Note: the PDK is modified. The flow below ran on IHP SG13G2 with a modified .lib file, in which the cells' delays, pin capacitances and power were randomly rescaled. The results are therefore not those of the original IHP SG13G2. The other PDK files (.lef, .gds, wire RC) are unchanged.

### config.mk
export PLATFORM = ihp-sg13g2
export DESIGN_NAME = cpu_io_port_responder
export DESIGN_NICKNAME = d
export VERILOG_FILES = /design/src/rtl/cpu_io_pkg.sv /design/src/rtl/io_evt_fifo.sv /design/src/rtl/cpu_io_port_responder.sv
export SDC_FILE = /design/constraint.sdc
export NUM_CORES = 1
export LEC_CHECK = 0
export BUFFER_PORTS_ARGS = -buffer_cell sg13g2_buf_2
export CORE_ASPECT_RATIO = 0.6
export CORE_MARGIN = 22
export CORE_UTILIZATION = 64
export CTS_CLUSTER_SIZE = 6
export DETAILED_ROUTE_END_ITERATION = 16
export LIB_FILES = /design/modified/sg13g2_stdcell_typ_1p20V_25C.lib
export MAX_ROUTING_LAYER = Metal4
export PLACE_DENSITY = 0.92
export SYNTH_ARGS = -nofsm -noshare
export SYNTH_HDL_FRONTEND = slang
export SYNTH_HIERARCHICAL = 1
export SYNTH_SLANG_ARGS = --single-unit
### constraint.sdc
create_clock -name clock -period 2.9 [get_ports clock]
set_input_delay 0.145 -clock clock [delete_from_list [all_inputs] [get_ports clock]]
set_output_delay 0.145 -clock clock [all_outputs]
set_load 0.1 [all_outputs]
### src/rtl/cpu_io_pkg.sv
// Shared definitions for the CPU port-I/O responder.
//   DATA_W    : width of each I/O port and of event data
//   DEPTH     : event FIFO entries (power of two, >= 2)
//   PTR_W     : log2(DEPTH)
//   DEPTH_CNT : DEPTH at occupancy-counter width
//   evt_t     : event record {port, data}
//   state_t   : responder FSM states
package cpu_io_pkg;

  localparam int unsigned DATA_W = 32;
  localparam int unsigned DEPTH  = 8;
  localparam int unsigned PTR_W  = 3;

  localparam logic [PTR_W:0] DEPTH_CNT = (PTR_W + 1)'(DEPTH);

  typedef struct packed {
    logic              port;
    logic [DATA_W-1:0] data;
  } evt_t;

  typedef enum logic {
    ST_ARM,
    ST_RUN
  } state_t;

endpackage

### src/rtl/io_evt_fifo.sv
// Dual-push (ordered), single-pop event FIFO.
//   clock, reset        : rising-edge clock, synchronous active-high reset
//   push0_en/push0_evt  : first-priority push (lower slot when both push)
//   push1_en/push1_evt  : second push
//   pop_req             : consumer ready; pops head when non-empty
//   head/valid          : head entry and non-empty flag
//   count               : occupancy 0..DEPTH
//   drop                : combinational, an offered event is not stored this cycle
module io_evt_fifo
  import cpu_io_pkg::*;
(
  input  logic           clock,
  input  logic           reset,
  input  logic           push0_en,
  input  evt_t           push0_evt,
  input  logic           push1_en,
  input  evt_t           push1_evt,
  input  logic           pop_req,
  output evt_t           head,
  output logic           valid,
  output logic [PTR_W:0] count,
  output logic           drop
);

  evt_t             mem [DEPTH];
  logic [PTR_W-1:0] wr_ptr;
  logic [PTR_W-1:0] rd_ptr;
  logic [PTR_W:0]   free;
  logic             acc_first;
  logic             acc_second;
  logic             pop;
  evt_t             first_evt;

  // Free space is taken before this cycle's pop, so a simultaneous pop
  // never makes room for a push in the same cycle.
  always_comb begin
    free       = DEPTH_CNT - count;
    first_evt  = push0_en ? push0_evt : push1_evt;
    acc_first  = (push0_en | push1_en) && (free != '0);
    acc_second = push0_en && push1_en && (free >= (PTR_W + 1)'(2));
    drop       = ((push0_en | push1_en) && (free == '0)) ||
                 (push0_en && push1_en && (free == (PTR_W + 1)'(1)));
    pop        = pop_req && (count != '0);
  end

  always_ff @(posedge clock) begin
    if (acc_first)  mem[wr_ptr]             <= first_evt;
    if (acc_second) mem[wr_ptr + PTR_W'(1)] <= push1_evt;
  end

  always_ff @(posedge clock) begin
    if (reset) begin
      wr_ptr <= '0;
      rd_ptr <= '0;
      count  <= '0;
    end else begin
      wr_ptr <= wr_ptr + PTR_W'(acc_first) + PTR_W'(acc_second);
      rd_ptr <= rd_ptr + PTR_W'(pop);
      count  <= count + (PTR_W + 1)'(acc_first) + (PTR_W + 1)'(acc_second)
                - (PTR_W + 1)'(pop);
    end
  end

  assign head  = mem[rd_ptr];
  assign valid = (count != '0);

endmodule

### src/rtl/cpu_io_port_responder.sv
// Device-side end of the CPU port I/O.
//   clock, reset              : CPU clock, synchronous active-high reset
//   out_port0/1               : CPU output ports, watched for value changes
//   in_port0/1                : CPU input ports, registered, host-written
//   host_wr_en/sel/data       : host write into in_port[sel]
//   evt_valid/ready/port/data : event stream from FIFO head
//   evt_count                 : FIFO occupancy
//   overflow/clr_overflow     : sticky drop flag and its clear
module cpu_io_port_responder
  import cpu_io_pkg::*;
(
  input  logic              clock,
  input  logic              reset,
  input  logic [DATA_W-1:0] out_port0,
  input  logic [DATA_W-1:0] out_port1,
  output logic [DATA_W-1:0] in_port0,
  output logic [DATA_W-1:0] in_port1,
  input  logic              host_wr_en,
  input  logic              host_wr_sel,
  input  logic [DATA_W-1:0] host_wr_data,
  output logic              evt_valid,
  input  logic              evt_ready,
  output logic              evt_port,
  output logic [DATA_W-1:0] evt_data,
  output logic [PTR_W:0]    evt_count,
  output logic              overflow,
  input  logic              clr_overflow
);

  state_t            state;
  logic [DATA_W-1:0] prev0;
  logic [DATA_W-1:0] prev1;
  logic              chg0;
  logic              chg1;
  logic              fifo_drop;
  evt_t              evt0;
  evt_t              evt1;
  evt_t              head;

  // ARM only snapshots the ports, so a value present across reset is not reported.
  always_comb begin
    chg0      = (state == ST_RUN) && (out_port0 != prev0);
    chg1      = (state == ST_RUN) && (out_port1 != prev1);
    evt0.port = 1'b0;
    evt0.data = out_port0;
    evt1.port = 1'b1;
    evt1.data = out_port1;
  end

  io_evt_fifo u_fifo (
    .clock     (clock),
    .reset     (reset),
    .push0_en  (chg0),
    .push0_evt (evt0),
    .push1_en  (chg1),
    .push1_evt (evt1),
    .pop_req   (evt_ready),
    .head      (head),
    .valid     (evt_valid),
    .count     (evt_count),
    .drop      (fifo_drop)
  );

  assign evt_port = head.port;
  assign evt_data = head.data;

  always_ff @(posedge clock) begin
    if (reset) begin
      state    <= ST_ARM;
      prev0    <= '0;
      prev1    <= '0;
      in_port0 <= '0;
      in_port1 <= '0;
      overflow <= 1'b0;
    end else begin
      state <= ST_RUN;
      prev0 <= out_port0;
      prev1 <= out_port1;
      if (host_wr_en) begin
        if (host_wr_sel) in_port1 <= host_wr_data;
        else             in_port0 <= host_wr_data;
      end
      // A drop wins over a clear in the same cycle.
      if (fifo_drop)         overflow <= 1'b1;
      else if (clr_overflow) overflow <= 1'b0;
    end
  end

endmodule
### ihp-sg13g2_excerpts/config.mk
# Excerpt of ihp-sg13g2/config.mk
# A value set with ?= is a default, which the design's own settings replace.
export DONT_USE_CELLS += \
sg13g2_lgcp_1 \
sg13g2_sighold \
sg13g2_slgcp_1 \
sg13g2_dfrbp_2
export MIN_ROUTING_LAYER    ?= Metal2
export MAX_ROUTING_LAYER    ?= Metal5
### ihp-sg13g2_excerpts/tech.lef
# Excerpt of ihp-sg13g2/lef/sg13g2_tech.lef
LAYER Metal2
  TYPE ROUTING ;
  DIRECTION VERTICAL ;
  PITCH 0.48 ;
  WIDTH 0.20 ;
END Metal2
LAYER Metal3
  TYPE ROUTING ;
  DIRECTION HORIZONTAL ;
  PITCH 0.42 ;
  WIDTH 0.20 ;
END Metal3
LAYER Metal4
  TYPE ROUTING ;
  DIRECTION VERTICAL ;
  PITCH 0.48 ;
  WIDTH 0.20 ;
END Metal4
LAYER Metal5
  TYPE ROUTING ;
  DIRECTION HORIZONTAL ;
  PITCH 0.42 ;
  WIDTH 0.20 ;
END Metal5
# Excerpt of ihp-sg13g2/lef/sg13g2_stdcell.lef
SITE CoreSite
  CLASS CORE ;
  SIZE 0.48 BY 3.78 ;
END CoreSite
### ihp-sg13g2_excerpts/setRC.tcl
# Excerpt of ihp-sg13g2/setRC.tcl
# Resistance in kohm and capacitance in pF, per um of wire. Final timing uses extracted values instead.
set_layer_rc -layer Metal2 -resistance 2.53519E-03 -capacitance 1.69121E-04
set_layer_rc -layer Metal3 -resistance 1.54329E-03 -capacitance 1.82832E-04
set_layer_rc -layer Metal4 -resistance 6.31424E-04 -capacitance 1.66454E-04
set_layer_rc -layer Metal5 -resistance 6.84051E-04 -capacitance 8.57431E-05
set_wire_rc -signal -resistance 2.07259E-03 -capacitance 1.73072E-04
set_wire_rc -clock -resistance 2.48603E-03 -capacitance 1.44812E-04
### ihp-sg13g2_excerpts/modified/cells.lib
/* Modified .lib (not the original IHP SG13G2 values) */
/* An excerpt, not the whole library; the values are the modified ones that the flow read. Cells:
   for some kinds of gate, the type with the most total area after synthesis (run 1). Some cells of
   the worst setup path after synthesis (run 1) are included. Some of that path's arcs have their
   delay table, with only the index points near the path's slews and loads. Where several tables fit
   an arc's edges, the slowest sets its delay; tables that set no delay on this path are left out.
   Further tables are examples, with their first few index points only. Everything else is left out.
   */
/* /design/modified/sg13g2_stdcell_typ_1p20V_25C.lib (modified) */
library (sg13g2_stdcell_typ_1p20V_25C) {
  delay_model : table_lookup;
  capacitive_load_unit (1,pf);
  leakage_power_unit : "1pW";
  time_unit : "1ns";
  voltage_unit : "1V";
  nom_voltage : 1.2;
  power_lut_template (POWER_7x7ds1) {
    variable_1 : input_transition_time;
    variable_2 : total_output_net_capacitance;
  }
  lu_table_template (TIMING_DELAY_7x7ds1) {
    variable_1 : input_net_transition;
    variable_2 : total_output_net_capacitance;
  }
  power_lut_template (passive_POWER_7x1ds1) {
    variable_1 : input_transition_time;
  }
  cell (sg13g2_a22oi_1) {
    area : 10.8486;
    cell_leakage_power : 230.516;
    pin (Y) {
      direction : "output";
      function : "!((A1*A2)+(B1*B2))";
      timing () {
        related_pin : "A1";
        timing_sense : negative_unate;
        timing_type : combinational;
        cell_rise (TIMING_DELAY_7x7ds1) {
          index_1 ("0.0186, 0.0966");
          index_2 ("0.001, 0.0234, 0.039");
          values ( \
            "0.0465048, 0.159573, 0.237137", \
            "0.0705441, 0.188216, 0.266101" \
          );
        }
      }
      internal_power () {
        related_pin : "B2";
        rise_power (POWER_7x7ds1) {
          index_1 ("0.0186, 0.0966");
          index_2 ("0.001, 0.0234, 0.039");
          values ( \
            "0.0025071, 0.00274384, 0.00273242", \
            "0.00225054, 0.00252477, 0.00258331" \
          );
        }
      }
    }
    pin (A1) {
      direction : "input";
      capacitance : 0.00238978;
      rise_capacitance : 0.00237204;
      fall_capacitance : 0.00240752;
    }
    pin (A2) {
      direction : "input";
      capacitance : 0.00238368;
      rise_capacitance : 0.00242324;
      fall_capacitance : 0.00234413;
    }
    pin (B1) {
      direction : "input";
      capacitance : 0.00233916;
      rise_capacitance : 0.00244479;
      fall_capacitance : 0.00223354;
    }
    pin (B2) {
      direction : "input";
      capacitance : 0.00232185;
      rise_capacitance : 0.00237067;
      fall_capacitance : 0.00227304;
    }
  }
  cell (sg13g2_and2_1) {
    area : 9.072;
    cell_leakage_power : 218.8;
    pin (X) {
      direction : "output";
      function : "(A*B)";
      timing () {
        related_pin : "A";
        timing_sense : positive_unate;
        timing_type : combinational;
        cell_rise (TIMING_DELAY_7x7ds1) {
          index_1 ("0.0186, 0.0966, 0.174");
          index_2 ("0.001, 0.0234, 0.039");
          values ( \
            "0.0636456, 0.129679, 0.171634", \
            "0.0945477, 0.161515, 0.203397", \
            "0.114827, 0.182587, 0.224686" \
          );
        }
      }
    }
    pin (A) {
      direction : "input";
      capacitance : 0.00185607;
      rise_capacitance : 0.00185739;
      fall_capacitance : 0.00185474;
    }
    pin (B) {
      direction : "input";
      capacitance : 0.00185137;
      rise_capacitance : 0.00189033;
      fall_capacitance : 0.0018124;
    }
  }
  cell (sg13g2_buf_8) {
    area : 23.5872;
    cell_leakage_power : 1212.21;
    pin (X) {
      direction : "output";
      function : "A";
      timing () {
        related_pin : "A";
        timing_sense : positive_unate;
        timing_type : combinational;
        cell_fall (TIMING_DELAY_7x7ds1) {
          index_1 ("0.174, 0.3294");
          index_2 ("0.001, 0.1872");
          values ( \
            "0.0849572, 0.131821", \
            "0.109258, 0.159446" \
          );
        }
      }
    }
    pin (A) {
      direction : "input";
      capacitance : 0.0060817;
      rise_capacitance : 0.00618328;
      fall_capacitance : 0.00598013;
    }
  }
  cell (sg13g2_dfrbpq_1) {
    area : 48.9888;
    cell_leakage_power : 561.568;
    pin (Q) {
      direction : "output";
      function : "IQ";
      timing () {
        related_pin : "CLK";
        timing_sense : non_unate;
        timing_type : rising_edge;
        cell_fall (TIMING_DELAY_7x7ds1) {
          index_1 ("0.0186, 0.0966");
          index_2 ("0.0648, 0.108, 0.18");
          values ( \
            "0.207593, 0.273553, 0.383263", \
            "0.233704, 0.299559, 0.409587" \
          );
        }
      }
    }
    pin (CLK) {
      direction : "input";
      capacitance : 0.00196647;
      rise_capacitance : 0.00210824;
      fall_capacitance : 0.00180108;
      internal_power () {
        rise_power (passive_POWER_7x1ds1) {
          index_1 ("0.0186, 0.0966");
          values ( \
            "0.0079537, 0.00767556" \
          );
        }
      }
    }
    pin (D) {
      direction : "input";
      capacitance : 0.00100793;
      rise_capacitance : 0.00100077;
      fall_capacitance : 0.0010151;
    }
    pin (RESET_B) {
      direction : "input";
      capacitance : 0.00361153;
      rise_capacitance : 0.00361858;
      fall_capacitance : 0.00360565;
    }
    ff (IQ,IQN) {
      clear : "RESET_B'";
      clocked_on : "CLK";
      next_state : "D";
    }
  }
  cell (sg13g2_inv_1) {
    area : 5.4432;
    cell_leakage_power : 95.7649;
    pin (Y) {
      direction : "output";
      function : "!(A)";
      timing () {
        related_pin : "A";
        timing_sense : negative_unate;
        timing_type : combinational;
        cell_rise (TIMING_DELAY_7x7ds1) {
          index_1 ("0.0186, 0.0966");
          index_2 ("0.001, 0.0234, 0.039");
          values ( \
            "0.0236494, 0.0976314, 0.147358", \
            "0.0458084, 0.146486, 0.198193" \
          );
        }
      }
    }
    pin (A) {
      direction : "input";
      capacitance : 0.00272408;
      rise_capacitance : 0.00277324;
      fall_capacitance : 0.00267492;
    }
  }
  cell (sg13g2_mux4_1) {
    area : 38.1024;
    cell_leakage_power : 864.854;
    pin (X) {
      direction : "output";
      function : "(A0*(!S0*!S1))+(A1*(S0*!S1))+(A2*(!S0*S1))+(A3*(S0*S1))";
      timing () {
        related_pin : "A0";
        timing_sense : positive_unate;
        timing_type : combinational;
        cell_rise (TIMING_DELAY_7x7ds1) {
          index_1 ("0.0186, 0.0966");
          index_2 ("0.001, 0.0234, 0.039");
          values ( \
            "0.163617, 0.258438, 0.311949", \
            "0.202831, 0.297813, 0.351344" \
          );
        }
      }
    }
    pin (A0) {
      direction : "input";
      capacitance : 0.00211462;
      rise_capacitance : 0.00214767;
      fall_capacitance : 0.00208158;
    }
    pin (A1) {
      direction : "input";
      capacitance : 0.0020974;
      rise_capacitance : 0.00212842;
      fall_capacitance : 0.00206639;
    }
    pin (A2) {
      direction : "input";
      capacitance : 0.0021136;
      rise_capacitance : 0.00214533;
      fall_capacitance : 0.00208187;
    }
    pin (A3) {
      direction : "input";
      capacitance : 0.00216054;
      rise_capacitance : 0.00219138;
      fall_capacitance : 0.00212969;
    }
    pin (S0) {
      direction : "input";
      capacitance : 0.00626907;
      rise_capacitance : 0.0074713;
      fall_capacitance : 0.00506684;
    }
    pin (S1) {
      direction : "input";
      capacitance : 0.00381372;
      rise_capacitance : 0.00385571;
      fall_capacitance : 0.00377173;
    }
  }
  cell (sg13g2_nand2_1) {
    area : 7.2576;
    cell_leakage_power : 173.866;
    pin (Y) {
      direction : "output";
      function : "!(A*B)";
      internal_power () {
        related_pin : "B";
        rise_power (POWER_7x7ds1) {
          index_1 ("0.0186, 0.0966");
          index_2 ("0.001, 0.0234, 0.039");
          values ( \
            "0.00101662, 0.00109351, 0.00108065", \
            "0.000937114, 0.00102257, 0.00102527" \
          );
        }
      }
    }
    pin (A) {
      direction : "input";
      capacitance : 0.00303023;
      rise_capacitance : 0.00307402;
      fall_capacitance : 0.00298643;
    }
    pin (B) {
      direction : "input";
      capacitance : 0.00312703;
      rise_capacitance : 0.00325083;
      fall_capacitance : 0.00300321;
    }
  }
  cell (sg13g2_nand4_1) {
    area : 10.8864;
    pin (Y) {
      direction : "output";
      function : "!(A*B*C*D)";
      timing () {
        related_pin : "D";
        timing_sense : negative_unate;
        timing_type : combinational;
        cell_rise (TIMING_DELAY_7x7ds1) {
          index_1 ("0.174, 0.3294, 0.6408");
          index_2 ("0.001, 0.0234, 0.039");
          values ( \
            "0.0770494, 0.158757, 0.201436", \
            "0.100909, 0.20987, 0.262047", \
            "0.13235, 0.285086, 0.354754" \
          );
        }
      }
    }
    pin (A) {
      direction : "input";
      capacitance : 0.00301458;
      rise_capacitance : 0.00304759;
      fall_capacitance : 0.00298156;
    }
    pin (B) {
      direction : "input";
      capacitance : 0.00316086;
      rise_capacitance : 0.00326233;
      fall_capacitance : 0.00305937;
    }
    pin (C) {
      direction : "input";
      capacitance : 0.00318052;
      rise_capacitance : 0.00329534;
      fall_capacitance : 0.00306571;
    }
    pin (D) {
      direction : "input";
      capacitance : 0.00314931;
      rise_capacitance : 0.00327733;
      fall_capacitance : 0.00302129;
    }
  }
  cell (sg13g2_nor2_1) {
    area : 7.2576;
    pin (Y) {
      direction : "output";
      function : "!(A+B)";
      timing () {
        related_pin : "B";
        timing_sense : negative_unate;
        timing_type : combinational;
        cell_fall (TIMING_DELAY_7x7ds1) {
          index_1 ("0.0186, 0.0966");
          index_2 ("0.001, 0.0234");
          values ( \
            "0.0160153, 0.0538306", \
            "0.0315334, 0.0874401" \
          );
        }
      }
    }
    pin (A) {
      direction : "input";
      capacitance : 0.00255417;
      rise_capacitance : 0.00253023;
      fall_capacitance : 0.00257811;
    }
    pin (B) {
      direction : "input";
      capacitance : 0.00245201;
      rise_capacitance : 0.00251393;
      fall_capacitance : 0.00239009;
    }
  }
  cell (sg13g2_nor2b_1) {
    area : 9.072;
    cell_leakage_power : 233.162;
    pin (Y) {
      direction : "output";
      function : "!(A+!B_N)";
    }
    pin (A) {
      direction : "input";
      capacitance : 0.00245572;
      rise_capacitance : 0.0025178;
      fall_capacitance : 0.00239365;
    }
    pin (B_N) {
      direction : "input";
      capacitance : 0.00190338;
      rise_capacitance : 0.00192875;
      fall_capacitance : 0.00187802;
    }
  }
  cell (sg13g2_o21ai_1) {
    area : 9.072;
    cell_leakage_power : 130.439;
    pin (Y) {
      direction : "output";
      function : "!((A1+A2)*B1)";
      timing () {
        related_pin : "A1";
        timing_sense : negative_unate;
        timing_type : combinational;
        cell_rise (TIMING_DELAY_7x7ds1) {
          index_1 ("0.0186, 0.0966, 0.174");
          index_2 ("0.001, 0.0234");
          values ( \
            "0.0487943, 0.163248", \
            "0.0696043, 0.186903", \
            "0.0831353, 0.207148" \
          );
        }
      }
    }
    pin (A1) {
      direction : "input";
      capacitance : 0.00343898;
      rise_capacitance : 0.00353346;
      fall_capacitance : 0.0033445;
    }
    pin (A2) {
      direction : "input";
      capacitance : 0.00340741;
      rise_capacitance : 0.00359809;
      fall_capacitance : 0.00321673;
    }
    pin (B1) {
      direction : "input";
      capacitance : 0.00327382;
      rise_capacitance : 0.00336561;
      fall_capacitance : 0.00318203;
    }
  }
  cell (sg13g2_or3_1) {
    area : 12.7008;
    cell_leakage_power : 121.923;
    pin (X) {
      direction : "output";
      function : "(A+B+C)";
      timing () {
        related_pin : "A";
        timing_sense : positive_unate;
        timing_type : combinational;
        cell_rise (TIMING_DELAY_7x7ds1) {
          index_1 ("0.0186, 0.0966");
          index_2 ("0.001, 0.0234");
          values ( \
            "0.0555185, 0.113689", \
            "0.0906801, 0.14919" \
          );
        }
      }
    }
    pin (A) {
      direction : "input";
      capacitance : 0.00176408;
      rise_capacitance : 0.00177127;
      fall_capacitance : 0.00175689;
    }
    pin (B) {
      direction : "input";
      capacitance : 0.00171879;
      rise_capacitance : 0.00174378;
      fall_capacitance : 0.0016938;
    }
    pin (C) {
      direction : "input";
      capacitance : 0.00163409;
      rise_capacitance : 0.00169959;
      fall_capacitance : 0.00156861;
    }
  }
  cell (sg13g2_tiehi) {
    area : 7.2576;
    cell_leakage_power : 91.1638;
    pin (L_HI) {
      direction : "output";
      function : "1";
    }
  }
  cell (sg13g2_xnor2_1) {
    area : 14.5152;
    cell_leakage_power : 237.616;
    pin (Y) {
      direction : "output";
      function : "!(A^B)";
    }
    pin (A) {
      direction : "input";
      capacitance : 0.00567801;
      rise_capacitance : 0.00571153;
      fall_capacitance : 0.00564449;
    }
    pin (B) {
      direction : "input";
      capacitance : 0.00513919;
      rise_capacitance : 0.00516071;
      fall_capacitance : 0.00511768;
    }
  }
  cell (sg13g2_xor2_1) {
    area : 14.5152;
    pin (X) {
      direction : "output";
      function : "(A^B)";
      timing () {
        related_pin : "B";
        timing_sense : positive_unate;
        timing_type : combinational;
        when : "!A";
        cell_rise (TIMING_DELAY_7x7ds1) {
          index_1 ("0.0966, 0.174");
          index_2 ("0.001, 0.0234");
          values ( \
            "0.0987437, 0.220257", \
            "0.118545, 0.24013" \
          );
        }
      }
    }
    pin (A) {
      direction : "input";
      capacitance : 0.00580272;
      rise_capacitance : 0.00587179;
      fall_capacitance : 0.00573365;
    }
    pin (B) {
      direction : "input";
      capacitance : 0.00518697;
      rise_capacitance : 0.00526894;
      fall_capacitance : 0.00510499;
    }
  }
}
Results with the modified .lib:
# Cells and area after synthesis (run 1), for the excerpt's cell types
# synth_cell_usage
lib_cell	n	total_area_um2
dfrbpq_1	404	19791.5
nand2_1	600	4354.6
a22oi_1	239	2592.8
mux4_1	66	2514.8
buf_8	51	1202.9
xnor2_1	66	958.0
o21ai_1	72	653.2
nor2b_1	71	644.1
nor2_1	45	326.6
and2_1	25	226.8
nand4_1	18	196.0
inv_1	11	59.9
xor2_1	4	58.1
tiehi	2	14.5
or3_1	1	12.7
types not in the excerpt (20)	388	4702.9
all cells	2063	38309.3

# Worst setup path after synthesis (run 1), arc by arc
# No wires, ideal clock.
# synth_launch
path_kind	reg-to-reg
launch_clk_at_ns	0.0000
# synth_arcs
lib_cell	pins	edge_in_out	in_slew_ns	fanout	output_load_pF	cell_delay_ns	out_arrival_ns
dfrbpq_1	CLK -> Q	rise -> fall	0.0000	2	0.1060	0.2643	0.2643
buf_8	A -> X	fall -> fall	0.2244	7	0.0187	0.0974	0.3617
nor3_2	A -> Y	fall -> rise	0.0214	1	0.0027	0.0573	0.4190
buf_4	A -> X	rise -> rise	0.0396	8	0.0244	0.0689	0.4878
nand2b_1	B -> Y	rise -> fall	0.0286	4	0.1090	0.4293	0.9172
nand4_1	D -> Y	fall -> rise	0.5381	1	0.0053	0.1483	1.0655
xor2_1	B -> X	rise -> rise	0.1180	1	0.0025	0.1124	1.1780
nor2_1	B -> Y	rise -> fall	0.0483	1	0.0010	0.0220	1.1999
# synth_capture
arrival_time_ns	1.1999
required_ns	2.8191
path_slack_ns	1.6192

Results with the modified .lib:
==> results of run 1 <==
## sequential cells by signal (all words and copies together), names as in the netlist
| signal | flops |
|---|---|
| in_port1 | 32 |
| u_fifo/count | 4 |
| overflow | 1 |
| state | 1 |
| in_port0 | 32 |
| u_fifo/wr_ptr | 3 |
| prev0 | 32 |
| u_fifo/rd_ptr | 3 |
| u_fifo/mem | 264 |
| prev1 | 32 |
## layout make-up
cell class | count | area share, %
Timing Repair Buffer | 431 | 7.64
Clock buffer | 98 | 9.64
Multi-Input combinational cell | 1406 | 33.0
Tie cell | 406 | 6.42
Sequential cell | 404 | 43.1
Inverter | 11 | 0.131
## logic make-up (layout without fill, tap and decap cells)
| logic type | Yosys count | in the layout | synth area share (%) |
|---|---|---|---|
| mux | 134 | 134 | 9.78 |
| xor+xnor | 70 | 70 | 2.65 |
| flops | 404 | 404 | 51.7 |
| simple gates | 812 | 812 | 16.6 |
| buf+inv | 250 | 540 | 8.74 |
| compound gates | 390 | 390 | 10.5 |
| other cells | 3 | 406 | 0.0568 |
## stage by stage
stage | instance area (um2) | cells | util, %
after floorplan | 41200 | 2466 | -
after global placement | 41500 | 2658 | 71.0
after detailed placement | 41500 | 2658 | 71.0
after CTS | 45900 | 2756 | 78.5
after global routing | 45900 | 2756 | 78.5
final | 45900 | 2756 | 78.5
## worst reg2reg max path, delay by kind of cell, from the launching register on
kind	cells	stage delay, ns
buf+inv	3	0.47
xor+xnor	1	0.15
compound gates	3	0.89
simple gates	4	0.56
flops	1	0.13
## cell usage in the layout, fill, tap and decap left out, types with 2 or more instances in the layout
master / instances
o21ai_1: 72
a221oi_1: 5
nor2_1: 45
nor3_1: 2
tiehi: 405
nand3_1: 6
buf_16: 97
nor2b_1: 71
a21o_1: 2
buf_2: 207
inv_1: 11
mux2_1: 68
a21oi_1: 69
nand2_2: 31
mux4_1: 66
nand4_1: 18
buf_1: 224
dfrbpq_1: 404
nand2_1: 600
and3_1: 3
xnor2_1: 66
a21oi_2: 3
nand2b_1: 2
nor4_2: 4
and2_1: 25
a22oi_1: 239
xor2_1: 4
## routing by layer
layer,global-route usage (%),vias to the layer above
Metal2,38.8,9195
Metal3,25.5,1736
Metal5,-,-
Metal1,-,8419
Metal4,2.35,0
## path summary, 6_finish.rpt
check	from	depth (start not counted)	slack, ns	endpoint
min reg2reg	u_fifo/mem[1][8]	2	0.20	u_fifo/mem[1][8]
max	prev0[6]	11	0.65	u_fifo/mem[4][17]
min	out_port0[21]	2	0.08	prev0[21]
max reg2reg	prev0[6]	11	0.65	u_fifo/mem[4][17]
## power by group
part | switching [W] | internal, W
logic | 0.00241 | 0.000837
clock network | 0.00166 | 0.00366
registers | 0.000731 | 0.00711
==> metrics, run 1 <==
1st-iter DRT viols=2056; root buffer cell=buf_16; setup TNS=0 ns; largest net degree at the start of global routing=17; Synth Warn #=4; drt total wl=107000 um; diode count=0; Vias=19400; multi-input logic area=0.0152 mm2; Row Count=49; initial antenna violation count=0; Chip Height=234 um; max incr delay on CP=0.53 ns; RSZ-0062 raised after global routing=false; Avg Inst Size Synth=18.6 um2; First-pass DRT Iterations=5; ys flop type=dfrbpq_1; setup ws final=0.652 ns; Filler Cell Count=2024; Power Total=0.0164 W; Req. time, crit path=3.01 ns; max_slew headroom=75.5%; DR WL Metal4=12100 um; Metal2 WL=48500 um; delay-heaviest family, CP=compound AO/OA/AOI/OAI gates; Final Hold Vio Count=0; DIE AREA=0.0840 mm2; I/O pin count=205; Post-CTS Setup Bufs=0; FF/Latch Area=0.0198 mm2; Worst Max-Slew Pin Slew=0.615 ns; nets@finish=2847; Die X=360 um; # DRC=0; # Max-Cap Violations=0; area leader, netlist=dfrbpq_1; clk slew on worst S/H paths=0.01 ns; CP max-delay cell=a22oi_1; drt wl/cell=38.9 um; min-delay worst type=input port to flip-flop; Setup CP Type=flip-flop to flip-flop; Post-synth top cells=nand2_1, dfrbpq_1, a22oi_1; post-CTS sizing=0; CP Buf/Inv Count=3; DR top layer=Metal4; Synth Cell Area=0.0383 mm2; startpoint types=flip-flop; Clock Latency Late Sink=0.19 ns; CTS sink cnt=404; vias per inst=7.02; detailed-routed wire length on Metal3=46600 um; count leader, synth=nand2_1; max-fanout violation count=1; Final Critical Period=2.25 ns; H-tree Lvls=4; IO buf count=204; Pleak=1840 nW; tap cells=0; PwrDens=358 mW/mm2; pins over their slew limit=0; Synth Instances=2063; crit end category=flip-flop; starting density of the core=65.6%; worst-path fanout max=8; Area contributors post-synth=dfrbpq_1, nand2_1, a22oi_1, mux4_1, mux2_1; Fin Hold WS=0.0763 ns; grt total ovfl=0; vias in the first global route=18900; crit-path cells=xnor2_1 -> nand4_1 -> nor4_2 -> a21oi_2 -> inv_1 -> a221oi_1 -> a22oi_1 -> buf_1 -> buf_1 -> nand2_1 -> nand2_1; Synth cell types=35; post-synth top area share=51.7%; synthesized flop and latch total=404; skew final=0.00842 ns; clk buf depth=3; hold_buf cts=0; first-pass GRT wire length=156000 um; post-synthesis sequential area ratio=51.7%; CTS tree=done; GPL Wtd Cong=0.723; Antenna Nets Post-Route=0; Core Region=0.0584 mm2; Place WS=0.741 ns; failing checks=fanout limit; max frequency=0.445 GHz; layout overhead on the synthesized area=19.7%; Worst VDD drop=5880 uV; status=finished with violations; share of the clock period used by the worst path=77.5%; ratio of cells with drive above 1 in the final layout=12.6%; TritonCTS Buffers=85; total track usage=22.5%; Final setup viols=0; Detail Placement HPWL=73600 um; Critical Path AT=2.35 ns
Note: power is estimated with default switching activity, not from simulation.
==> run 2, diff against run 1 <==
- ABC_AREA: not set -> 1
- CORE_UTILIZATION: 64 -> 60
- PLACE_DENSITY: 0.92 -> 0.87
- clock period: 2.9 -> 2.08 ns (I/O delays scaled with it)
Results with the modified .lib:
==> run 2 against run 1 <==
Net effect: the run still ends with fanout limit unresolved; hold slack lost 0.037 ns; clock power grew 39%; die area grew 5.1%; maximum frequency grew 15%; sequential power grew 39%; first-iteration DRC count grew 3.9%; cell count grew 16%; critical path type unchanged.
==> metrics, run 2 <==
CTS tree=done; crit-path cells=nor2b_2 -> nor2_1 -> nor2_2 -> nand2_2 -> nor2_2 -> nand2_2 -> nor2_2 -> nor2b_2 -> nor2_1 -> inv_1 -> nand2_2 -> buf_1 -> nor2_1 -> or2_1 -> buf_2 -> buf_1 -> o21ai_1; Final setup viols=0 (unchanged); first-pass GRT wire length=160000 um (+2.7%); vias in the first global route=20500 (+8.4%); DR WL Metal4=12300 um (+0.89%); Worst VDD drop=9580 uV (+63%); crit end category=flip-flop; Pleak=2060 nW (+12%); vias per inst=6.66 (-5.1%); initial antenna violation count=0 (unchanged); DIE AREA=0.0884 mm2 (+5.1%); max_slew headroom=83.5% (+8.1 points); largest net degree at the start of global routing=17 (unchanged); clk slew on worst S/H paths=0.01 ns (about the same); max reg flops=264 (unchanged); area leader, netlist=dfrbpq_1; delay-heaviest family, CP=simple AND/OR/NAND/NOR gates; post-synthesis sequential area ratio=51.9% (+0.28 points); most frequent cells in the layout=o21ai_1, tiehi, dfrbpq_1; Setup CP Type=flip-flop to flip-flop; ys flop type=dfrbpq_1; TritonCTS Buffers=85 (unchanged); RR Startpoint=prev1[16]; Synth cell types=34 (-2.9%); Hold Startpoint=out_port0[22]; count leader, synth=o21ai_1; pins over their slew limit=0 (unchanged); I/O pin count=205 (unchanged); Power Total=0.0258 W (+57%); worst setup path start=prev1[16]; # Max-Cap Violations=0 (unchanged); detailed-routed wire length on Metal3=48800 um (+4.6%); Final Critical Period=1.96 ns (-0.288 ns); Post-CTS Setup Bufs=0 (unchanged); Final Hold Vio Count=0 (unchanged); 1st-iter DRT viols=2137 (+3.9%); grt total ovfl=0 (unchanged); total track usage=21.6% (-0.87 points); setup TNS=0 ns (unchanged); max-fanout violation count=1 (unchanged); Worst Max-Slew Pin Slew=0.413 ns (-0.202 ns); hold_buf cts=1 (+1); root buffer cell=buf_16; CP max-delay cell=nor2_1; CP Buf/Inv Count=4 (+1); worst-path fanout max=8 (unchanged); # DRC=0 (unchanged); Avg Inst Size Synth=15.5 um2 (-17%); tap cells=0 (unchanged); Metal2 WL=47500 um (-2.0%); Die X=369 um (+2.6%); startpoint types=flip-flop; share of the clock period used by the worst path=94.2% (+17 points); commonest non-fill, non-tap cell in the layout=o21ai_1; GPL Wtd Cong=0.687 (-5.1%); synthesized flop and latch total=404 (unchanged); skew final=0.00917 ns (+0.000741 ns); Critical Path AT=2.06 ns (-0.29 ns); Detail Placement HPWL=80300 um (+9.1%); clk buf depth=3 (unchanged); Core Region=0.0626 mm2 (+7.3%); Chip Height=239 um (+2.4%); min-delay worst type=input port to flip-flop; PwrDens=548 mW/mm2 (+53%); Req. time, crit path=2.18 ns (-0.83 ns); max frequency=0.510 GHz (+15%); RSZ-0062 raised after global routing=false; Row Count=51 (+4.1%); ratio of cells with drive above 1 in the final layout=14.4% (+1.8 points); CTS sink cnt=404 (unchanged); nets@finish=3287 (+15%); starting density of the core=60.8% (-4.8 points); First-pass DRT Iterations=5 (unchanged); Antenna Nets Post-Route=0 (unchanged); flop2flop setup slack=0.12 ns (-0.53 ns); diode count=0 (unchanged); status=finished with violations; Area contributors post-synth=dfrbpq_1, o21ai_1, a22oi_1, a21oi_1, inv_1; most flop-heavy register=u_fifo/mem; Synth Cell Area=0.0381 mm2 (-0.54%); drt total wl=109000 um (+1.2%); IO buf count=204 (unchanged); Synth Warn #=4 (unchanged); failing checks=fanout limit; Vias=21300 (+10%); layout overhead on the synthesized area=23.3%; post-synth top area share=51.9% (+0.28 points); H-tree Lvls=4 (unchanged); drt wl/cell=34.0 um (-13%); max incr delay on CP=0.33 ns (-0.20 ns); Clock Latency Late Sink=0.19 ns (about the same); Post-synth top cells=o21ai_1, dfrbpq_1, inv_1; Synth Instances=2459 (+19%); post-CTS sizing=0 (unchanged)
==> run 2: final timing paths <==
path                                           to  depth (start not counted)
worst max-delay path            u_fifo/mem[2][16]                         17
worst min-delay path                    prev0[22]                          2
worst min register to register   u_fifo/mem[2][8]                          2
worst max register to register  u_fifo/mem[2][16]                         17
==> run 2: stage by stage <==
stage | worst slack (ns) | cells | area (um2) | hold slack (ns) | utilization (%)
2_1_floorplan | 0.675 | 2862 | 41000 | 0.161 | -
5_1_grt | 0.0533 | 3196 | 47000 | 0.00329 | 75.0
4_1_cts | 0.202 | 3196 | 47000 | 0.00124 | 75.0
3_3_place_gp | 0.174 | 3097 | 42600 | 0.211 | 67.9
3_5_place_dp | 0.170 | 3097 | 42600 | 0.214 | 67.9
6_report | 0.121 | 3196 | 47000 | 0.0390 | 75.0
==> run 2: logic make-up (layout without fill, tap and decap cells) <==
logic type | count (synthesis) | count (layout) | synth area share, %
muxes | 13 | 13 | 0.619
xor gates and xnor gates | 29 | 29 | 1.10
and+or+nand+nor | 447 | 447 | 10.1
DFF | 404 | 404 | 51.9
AOI/OAI and AO/OA | 955 | 955 | 24.4
buffers and inverters | 608 | 942 | 11.8
other | 3 | 406 | 0.0571
==> run 2: area by class of cell <==
class,instances,area [um2]
Timing Repair Buffer,477,3850
Multi-Input combinational cell,1444,13800
Tie cell,406,2950
Clock buffer,98,4420
Inverter,367,2200
Sequential cell,404,19800
Fill cell,2470,15600
==> run 2: routing by layer <==
metal   track usage (%)  share of wire [%]  vias up
Metal1                -                  -     9625
Metal2             37.2                 44     9850
Metal3             25.1                 45     1817
Metal4             1.59                 11        0
Metal5                -                  0        -
==> run 2: report_power, final <==
group	switching [W]	internal, W
combinational	0.00578	0.00171
clock	0.00230	0.00510
sequential	0.000802	0.0101
==> run 3, diff against run 2 <==
- CORE_UTILIZATION: 60 -> 64
- PLACE_DENSITY: 0.87 -> 0.92
- clock period: 2.08 -> 2.5 ns (I/O delays scaled with it)
Results with the modified .lib:
==> run 3 against run 2 <==
Net effect: the flow still finishes with violations (fanout limit); sequential cell count stayed put; setup slack gained 0.28 ns; maximum frequency decreased by 6.5%; cell count decreased by 0.47%; clock power shrank 16%; routed wire length rose by 6.8%; largest power group unchanged.
==> metrics, run 3 (same netlist as run 2, synthesis figures left out) <==
1st-iter DRT viols=2785 (+30%); root buffer cell=buf_16; status=finished with violations; worst-path fanout max=8 (unchanged); CTS sink cnt=404 (unchanged); Chip Height=233 um (-2.6%); drt total wl=116000 um (+6.8%); setup ws final=0.405 ns (+0.284 ns); multi-input logic area=0.0138 mm2 (unchanged); Critical Path AT=2.20 ns (+0.14 ns); nets@finish=3272 (-0.46%); Clock Latency Late Sink=0.19 ns (about the same); largest net degree at the start of global routing=17 (unchanged); grt total ovfl=0 (unchanged); min-delay worst type=input port to flip-flop; Final Hold Vio Count=0 (unchanged); drt wl/cell=36.4 um (+7.3%); max-fanout violation count=1 (unchanged); IO buf count=204 (unchanged); diode count=0 (unchanged); most frequent cells in the layout=o21ai_1, tiehi, dfrbpq_1; I/O pin count=205 (unchanged); Final Critical Period=2.10 ns (+0.136 ns); # Max-Cap Violations=0 (unchanged); R2R depth=18 (+1); Vias=22800 (+7.2%); max frequency=0.477 GHz (-6.5%); DIE AREA=0.0837 mm2 (-5.3%); Detail Placement HPWL=77600 um (-3.3%); Worst VDD drop=6530 uV (-32%); Filler Cell Count=1926 (-22%); vias in the first global route=21100 (+2.8%); initial antenna violation count=0 (unchanged); share of the clock period used by the worst path=83.8% (-10 points); post-CTS sizing=0 (unchanged); starting density of the core=65.3% (+4.5 points); Req. time, crit path=2.60 ns (+0.42 ns); final core utilization=80.4% (+5.4 points); crit end category=flip-flop; most flop-heavy register=u_fifo/mem; Hold Path Depth=2 (unchanged); Place WS=0.524 ns (+0.354 ns); hold_buf cts=0 (-1); dpl cell area=0.0425 mm2 (-0.25%); commonest non-fill, non-tap cell in the layout=o21ai_1; total track usage=24.4% (+2.8 points); max reg flops=264 (unchanged); Die X=359 um (-2.8%); First-pass DRT Iterations=5 (unchanged); pins over their slew limit=0 (unchanged); clk slew on worst S/H paths=0.01 ns (about the same); H-tree Lvls=4 (unchanged); first-pass GRT wire length=170000 um (+6.4%); Worst Max-Slew Pin Slew=0.371 ns (-0.0416 ns); setup TNS=0 ns (unchanged); max_slew headroom=85.2% (+1.7 points); Core Region=0.0583 mm2 (-6.9%); Setup CP Type=flip-flop to flip-flop; ratio of cells with drive above 1 in the final layout=14.4% (about the same); TritonCTS Buffers=85 (unchanged); startpoint types=flip-flop; skew final=0.00640 ns (-0.00276 ns); post-route cell area=0.0469 mm2 (-0.26%); # DRC=0 (unchanged); Antenna Nets Post-Route=0 (unchanged); layout overhead on the synthesized area=23.0%; Post-CTS Setup Bufs=0 (unchanged); FF/Latch Area=0.0198 mm2 (unchanged); vias per inst=7.17 (+7.7%); tap cells=0 (unchanged); CTS tree=done; clk buf depth=3 (unchanged); PwrDens=462 mW/mm2 (-16%); GPL Wtd Cong=0.661 (-3.7%); Pleak=1720 nW (-17%); RSZ-0062 raised after global routing=false; Final setup viols=0 (unchanged); failing checks=fanout limit; Row Count=49 (-3.9%)
[run 3: cell count changes in the layout (fill, tap and decap cells not counted), sizes merged]
| cell | change |
|---|---|
| dlygate4sd3 | -1 |
| buf | -14 |
[run 3: metal layers]
metal | wire, um | global-route usage, % | vias up
Metal1 | - | - | 9594
Metal4 | 17600 | 2.75 | 0
Metal2 | 49400 | 42.9 | 10700
Metal3 | 48800 | 26.8 | 2523
Metal5 | 0 | - | -
[run 3: power by group]
group	internal (W)	total, W	switching (W)
Combinational	0.00142	0.00635	0.00493
Sequential	0.00838	0.00906	0.000671
Clock	0.00425	0.00623	0.00198
Total	0.0140	0.0216	0.00759
[run 3: path summary, 6_finish.rpt]
path	startpoint	endpoint	slack, ns
max	prev0[27]	u_fifo/mem[3][9]	0.40
min	out_port0[3]	prev0[3]	0.06
max reg2reg	prev0[27]	u_fifo/mem[3][9]	0.40
min reg2reg	u_fifo/mem[4][4]	u_fifo/mem[4][4]	0.22
[run 3: critical path, stage by stage, from the launching register on]
cell      delay (ns)
dfrbpq_1        0.12
nor2b_1         0.05
nor2_1          0.18
nor2_2          0.05
nand2_2         0.04
nor2_2          0.03
nand2_2         0.03
nor2_2          0.04
nor2b_2         0.10
buf_1           0.12
nand2_1         0.07
nand2b_2        0.14
buf_1           0.11
nor2_1          0.28
nor2_2          0.14
inv_2           0.12
buf_1           0.14
buf_1           0.17
o21ai_1         0.08
[run 3: layout make-up]
| type | count | area share [%] |
|---|---|---|
| multi-input combinational | 1444 | 29.4 |
| timing repair buffer | 462 | 7.96 |
| tie | 406 | 6.29 |
| sequential | 404 | 42.2 |
| inverter | 367 | 4.69 |
| clock buffer | 98 | 9.44 |
[run 3: stage by stage]
step,power (W),cells,hold slack (ns)
after global placement,0.0146,3083,0.210
after CTS,0.0213,3181,0.0291
after detailed placement,0.0149,3083,0.214
final,0.0216,3181,0.0593
after global routing,0.0223,3181,0.0316
after floorplan,0.0131,2862,0.182
